`src/rtl/apb_master.sv`:
```
// apb_master -- single-outstanding APB3 master with a simple valid/ready command
// port and a one-cycle response pulse.
// Optional feature: define APB_MASTER_TIMEOUT_EN to bound the number of
// consecutive PREADY-low ACCESS cycles to TIMEOUT_CYCLES. Once that limit is
// hit, the transfer ends with rsp_err=1 and rsp_rdata=0.
// Every output is registered except cmd_ready, which is decoded from the state.
module apb_master #(
    parameter int ADDR_WIDTH     = 32,
    parameter int DATA_WIDTH     = 8,
    parameter int TIMEOUT_CYCLES = 16
) (
    input  logic                  PCLK,
    input  logic                  PRESETn,
    // local command / response port
    input  logic                  cmd_valid,
    output logic                  cmd_ready,
    input  logic                  cmd_write,
    input  logic [ADDR_WIDTH-1:0] cmd_addr,
    input  logic [DATA_WIDTH-1:0] cmd_wdata,
    output logic                  rsp_valid,
    output logic [DATA_WIDTH-1:0] rsp_rdata,
    output logic                  rsp_err,
    // APB3 master side
    output logic                  PSELx,
    output logic                  PENABLE,
    output logic                  PWRITE,
    output logic [ADDR_WIDTH-1:0] PADDR,
    output logic [DATA_WIDTH-1:0] PWDATA,
    input  logic [DATA_WIDTH-1:0] PRDATA,
    input  logic                  PREADY,
    input  logic                  PSLVERR
);

    typedef enum logic [1:0] {
        IDLE   = 2'd0,
        SETUP  = 2'd1,
        ACCESS = 2'd2
    } state_t;

    state_t                  state_r;
    state_t                  state_s;

    logic                    accept_s;
    logic                    timeout_s;
    logic                    complete_s;

    logic                    psel_s;
    logic                    penable_s;
    logic                    pwrite_s;
    logic [ADDR_WIDTH-1:0]   paddr_s;
    logic [DATA_WIDTH-1:0]   pwdata_s;
    logic                    rsp_valid_s;
    logic [DATA_WIDTH-1:0]   rsp_rdata_s;
    logic                    rsp_err_s;

    assign cmd_ready  = (state_r == IDLE);
    assign accept_s   = cmd_valid && (state_r == IDLE);
    // A real slave completion takes priority over a coincident timeout.
    assign complete_s = PSELx && PENABLE && PREADY;

`ifdef APB_MASTER_TIMEOUT_EN
    localparam int TCNT_W = (TIMEOUT_CYCLES > 1) ? $clog2(TIMEOUT_CYCLES) : 1;

    logic [TCNT_W-1:0] tcnt_r;

    // The timeout fires in the ACCESS cycle that would be the TIMEOUT_CYCLES-th wait.
    assign timeout_s = (state_r == ACCESS) && !PREADY &&
                       (tcnt_r == TCNT_W'(TIMEOUT_CYCLES - 1));

    // Count consecutive PREADY-low ACCESS cycles; clear whenever ACCESS is left.
    always_ff @(posedge PCLK or negedge PRESETn) begin
        if (!PRESETn) begin
            tcnt_r <= '0;
        end else if ((state_r == ACCESS) && !PREADY && !timeout_s) begin
            tcnt_r <= tcnt_r + TCNT_W'(1);
        end else begin
            tcnt_r <= '0;
        end
    end
`else
    // Without the timeout feature ACCESS waits for PREADY indefinitely; the
    // parameter stays on the interface so both builds share one instantiation.
    logic unused_timeout_cfg_s;
    assign unused_timeout_cfg_s = (TIMEOUT_CYCLES > 0);
    assign timeout_s            = 1'b0;
`endif

    // State register.
    always_ff @(posedge PCLK or negedge PRESETn) begin
        if (!PRESETn) begin
            state_r <= IDLE;
        end else begin
            state_r <= state_s;
        end
    end

    // Next-state decode: IDLE -> SETUP on accept, SETUP -> ACCESS always,
    // ACCESS -> IDLE on completion or timeout.
    always_comb begin
        state_s = state_r;
        case (state_r)
            IDLE: begin
                if (accept_s) begin
                    state_s = SETUP;
                end else begin
                    state_s = IDLE;
                end
            end
            SETUP: begin
                state_s = ACCESS;
            end
            ACCESS: begin
                if (complete_s || timeout_s) begin
                    state_s = IDLE;
                end else begin
                    state_s = ACCESS;
                end
            end
            default: begin
                state_s = IDLE;
            end
        endcase
    end

    // Next values of the registered outputs; address/data/direction hold when idle.
    always_comb begin
        psel_s      = PSELx;
        penable_s   = PENABLE;
        pwrite_s    = PWRITE;
        paddr_s     = PADDR;
        pwdata_s    = PWDATA;
        rsp_valid_s = 1'b0;
        rsp_rdata_s = rsp_rdata;
        rsp_err_s   = rsp_err;
        case (state_r)
            IDLE: begin
                if (accept_s) begin
                    psel_s    = 1'b1;
                    penable_s = 1'b0;
                    pwrite_s  = cmd_write;
                    paddr_s   = cmd_addr;
                    pwdata_s  = cmd_wdata;
                end else begin
                    psel_s    = 1'b0;
                    penable_s = 1'b0;
                end
            end
            SETUP: begin
                psel_s    = 1'b1;
                penable_s = 1'b1;
            end
            ACCESS: begin
                if (complete_s) begin
                    psel_s      = 1'b0;
                    penable_s   = 1'b0;
                    rsp_valid_s = 1'b1;
                    rsp_rdata_s = PWRITE ? '0 : PRDATA;
                    rsp_err_s   = PSLVERR;
                end else if (timeout_s) begin
                    psel_s      = 1'b0;
                    penable_s   = 1'b0;
                    rsp_valid_s = 1'b1;
                    rsp_rdata_s = '0;
                    rsp_err_s   = 1'b1;
                end else begin
                    psel_s    = 1'b1;
                    penable_s = 1'b1;
                end
            end
            default: begin
                psel_s    = 1'b0;
                penable_s = 1'b0;
            end
        endcase
    end

    // Output registers, all cleared by reset so an aborted transfer leaves no response.
    always_ff @(posedge PCLK or negedge PRESETn) begin
        if (!PRESETn) begin
            PSELx     <= 1'b0;
            PENABLE   <= 1'b0;
            PWRITE    <= 1'b0;
            PADDR     <= '0;
            PWDATA    <= '0;
            rsp_valid <= 1'b0;
            rsp_rdata <= '0;
            rsp_err   <= 1'b0;
        end else begin
            PSELx     <= psel_s;
            PENABLE   <= penable_s;
            PWRITE    <= pwrite_s;
            PADDR     <= paddr_s;
            PWDATA    <= pwdata_s;
            rsp_valid <= rsp_valid_s;
            rsp_rdata <= rsp_rdata_s;
            rsp_err   <= rsp_err_s;
        end
    end

endmodule

```
`config.mk`:
```
export PLATFORM = ihp-sg13g2
export DESIGN_NAME = apb_master
export DESIGN_NICKNAME = d
export VERILOG_FILES = /design/src/rtl/apb_master.sv
export SDC_FILE = /design/constraint.sdc
export NUM_CORES = 1
export LEC_CHECK = 0
export BUFFER_PORTS_ARGS = -buffer_cell sg13g2_buf_2
export CELL_PAD_IN_SITES_DETAIL_PLACEMENT = 0
export CELL_PAD_IN_SITES_GLOBAL_PLACEMENT = 1
export CORE_MARGIN = 20
export CORE_UTILIZATION = 39
export DETAILED_ROUTE_END_ITERATION = 8
export MAX_ROUTING_LAYER = Metal4
export PLACE_DENSITY = 0.83
export SETUP_SLACK_MARGIN = 0.4
export SYNTH_ARGS = -nofsm -noshare
export SYNTH_HDL_FRONTEND = slang
export SYNTH_SLANG_ARGS = --single-unit
```
`constraint.sdc`:
```
create_clock -name PCLK -period 0.9 [get_ports PCLK]
set_input_delay 0.18 -clock PCLK [delete_from_list [all_inputs] [get_ports PCLK]]
set_output_delay 0.18 -clock PCLK [all_outputs]
set_load 0.02 [all_outputs]
```
==> metrics <==
status=finished, final reports clean; number of synthesized register bits=54; first-pass GRT wire length=13700 um; endpoint class of the critical path=flop; # Taps=0; clk buf depth=2; CP Data Required Time=1.02 ns; endpoints failing hold=0; Max VDD drop=0.0196 V; multiplexer share of the synthesized area=0.231; final setup TNS=0 ns; crit-path cells=nor2_2 -> nand2_2 -> buf_8 -> buf_2 -> mux2_1; P&R area growth vs syn=66.3%; unrepaired setup endpoints after global routing=true; H-tree depth=3; cell count after placement=245; slowest cell on the critical path=dfrbpq_2; share of cells above drive strength 1=0.653; CTS clk-pin slew, worst paths=about 0.05 ns; max-fanout violation count=0; post-DP HPWL=6820 um; DR vias/cell=5.12; commonest non-fill, non-tap cell in the layout=buf_8; Die ar.=19800 um2; GRT Util Overall=0.0917; Seq/Total Area, Yosys=0.670; starting density of the core=0.416; worst rel slew slack=0.950; gp weighted congestion=0.723; non-filler cells in the finished layout=308; drt total wl=9730 um; CP Buf/Inv Count=2; Clock Latency Late Sink=0.23 ns; Die H=141 um; final worst-path cycle share=0.952; setup violators final=0; fin nets=357; Core ar.=9480 um2; Design Area, Final=about 6600 um2; post-synthesis xor/xnor area fraction=0.00368; Mapped Nets=181; DRC Markers=0; Ys Warns=1; FF-to-FF path depth=5; clk_skew=0.00727 ns; cell row count=25; Buffers on Ports=approximately 110; max_cap viols=0; HP Class=in -> reg; syn_area_per_cell=31.1 um2; Max Transition Viols Final=0; number of global-route vias before repair=1741; simple-gate share of the synthesized area=0.0299; drt initial violations=40; leakage power=264 nW; clock root cell=buf_4; grt ovf=0; initial antenna violation count=0; power per cell area=1830 nW/um2; Post-Place Cell Area=4990 um2; Cells after Synth=127; routed len/inst=between 30 and 40 um; post-synthesis cell type count=14; Num CTS Buffers=9; I/O Pins=approximately 110; fmax=about 1200 MHz; Worst Path Arrival=a little under 1 ns; kind of critical path=reg -> reg; Mapped Area=approximately 3900 um2; Compound-Gate Fraction of Synth Area=0.00230; CTS tree=done; largest net degree at the start of global routing=9; total power=12.0 mW; DR pass1 iterations=3; DR vias=1577; CTS Sinks=54; final core utilization=0.692; Startpoint Class=flop; Levels on crit path=5; Worst Max-Slew Pin Slew=0.126 ns; commonest cells after routing, fill and taps aside=65 x buf_8, 62 x buf_2, 53 x dfrbpq_2; Final Critical Period=0.857 ns; Worst Path Max Fanout=4; Die X=141 um; hold buffers post-CTS=0; main combinational cell family by area after synthesis=multiplexers; Max stage delay on crit path=0.20 ns; post-route ant nets=0; hold-critical path depth=2; Ant. Diodes=0; CP delay by family, top=flip-flops
-- flip-flops by register name (all words and copies together) (netlist names) --
signal,flops
PADDR,32
PENABLE,1
PSELx,1
PWDATA,8
PWRITE,1
rsp_err,1
rsp_rdata,8
rsp_valid,1
state_r,1
-- power breakdown --
part | internal (mW) | switching, mW
Clock | 0.438 | 0.521
Sequential | 5.05 | 0.630
Combinational | 3.63 | 1.76
Total | 9.12 | 2.91
-- final timing paths --
kind	start	slack (ns)	endpoint
max	state_r[0]	0.04	PADDR[29]
min	cmd_addr[9]	0.13	PADDR[9]
max reg2reg	state_r[0]	0.04	PADDR[29]
min reg2reg	PWDATA[2]	0.34	PWDATA[2]
max in group asynchronous	PRESETn	0.48	rsp_rdata[6]
min in group asynchronous	PRESETn	0.21	PADDR[31]
-- through the flow --
stage	hold slack, ns	worst slack (ns)
2_1_floorplan	0.277	0.0644
3_3_place_gp	0.308	0.0675
3_5_place_dp	0.309	0.0404
4_1_cts	0.125	0.0488
5_1_grt	0.110	-0.00480
6_report	0.131	0.0429
-- synth_stat cells --
cell type | number | area [um2]
buf_16 | 4 | 181
buf_8 | 2 | 47.2
xnor2_1 | 1 | 14.5
inv_1 | 2 | 10.9
nand2_2 | 1 | 10.9
o21ai_1 | 1 | 9.07
buf_1 | 1 | 7.26
nor2b_1 | 8 | 72.6
and4_2 | 1 | 16.3
nor2_2 | 1 | 10.9
mux2_2 | 3 | 59.9
nor2_1 | 1 | 7.26
dfrbpq_1 | 54 | 2650
mux2_1 | 47 | 853
-- cell type report --
cell class | instances | area (um2)
Sequential cell | 54 | 2740
Fill cell | 402 | 2920
Multi-Input combinational cell | 64 | 1060
Timing Repair Buffer | 172 | 2570
Clock buffer | 14 | 167
Clock inverter | 2 | 10.9
Inverter | 2 | 12.7
-- per-layer routing --
layer / share of wire / GRT usage / routed length (um) / vias to the layer above
Metal1: - / - / - / 841
Metal2: 0.59 / 0.175 / 5740 / 729
Metal3: 0.41 / 0.0983 / 3970 / 7
Metal4: 0.0015 / 0 / 15 / 0
Metal5: 0 / - / 0 / -
-- what timing repair did --
action                     CTS  global route
setup endpoints to repair  108           113
pin swaps                    4             2
setup buffers               29            18
resized for setup          103            17
-- cell families after synthesis --
kind of cell,Yosys count
buffers and inverters,9
AND/OR/NAND/NOR,12
XOR/XNOR,1
AO/OA/AOI/OAI,1
flip-flops,54
multiplexers,50
(Power assumes the default switching activity.)
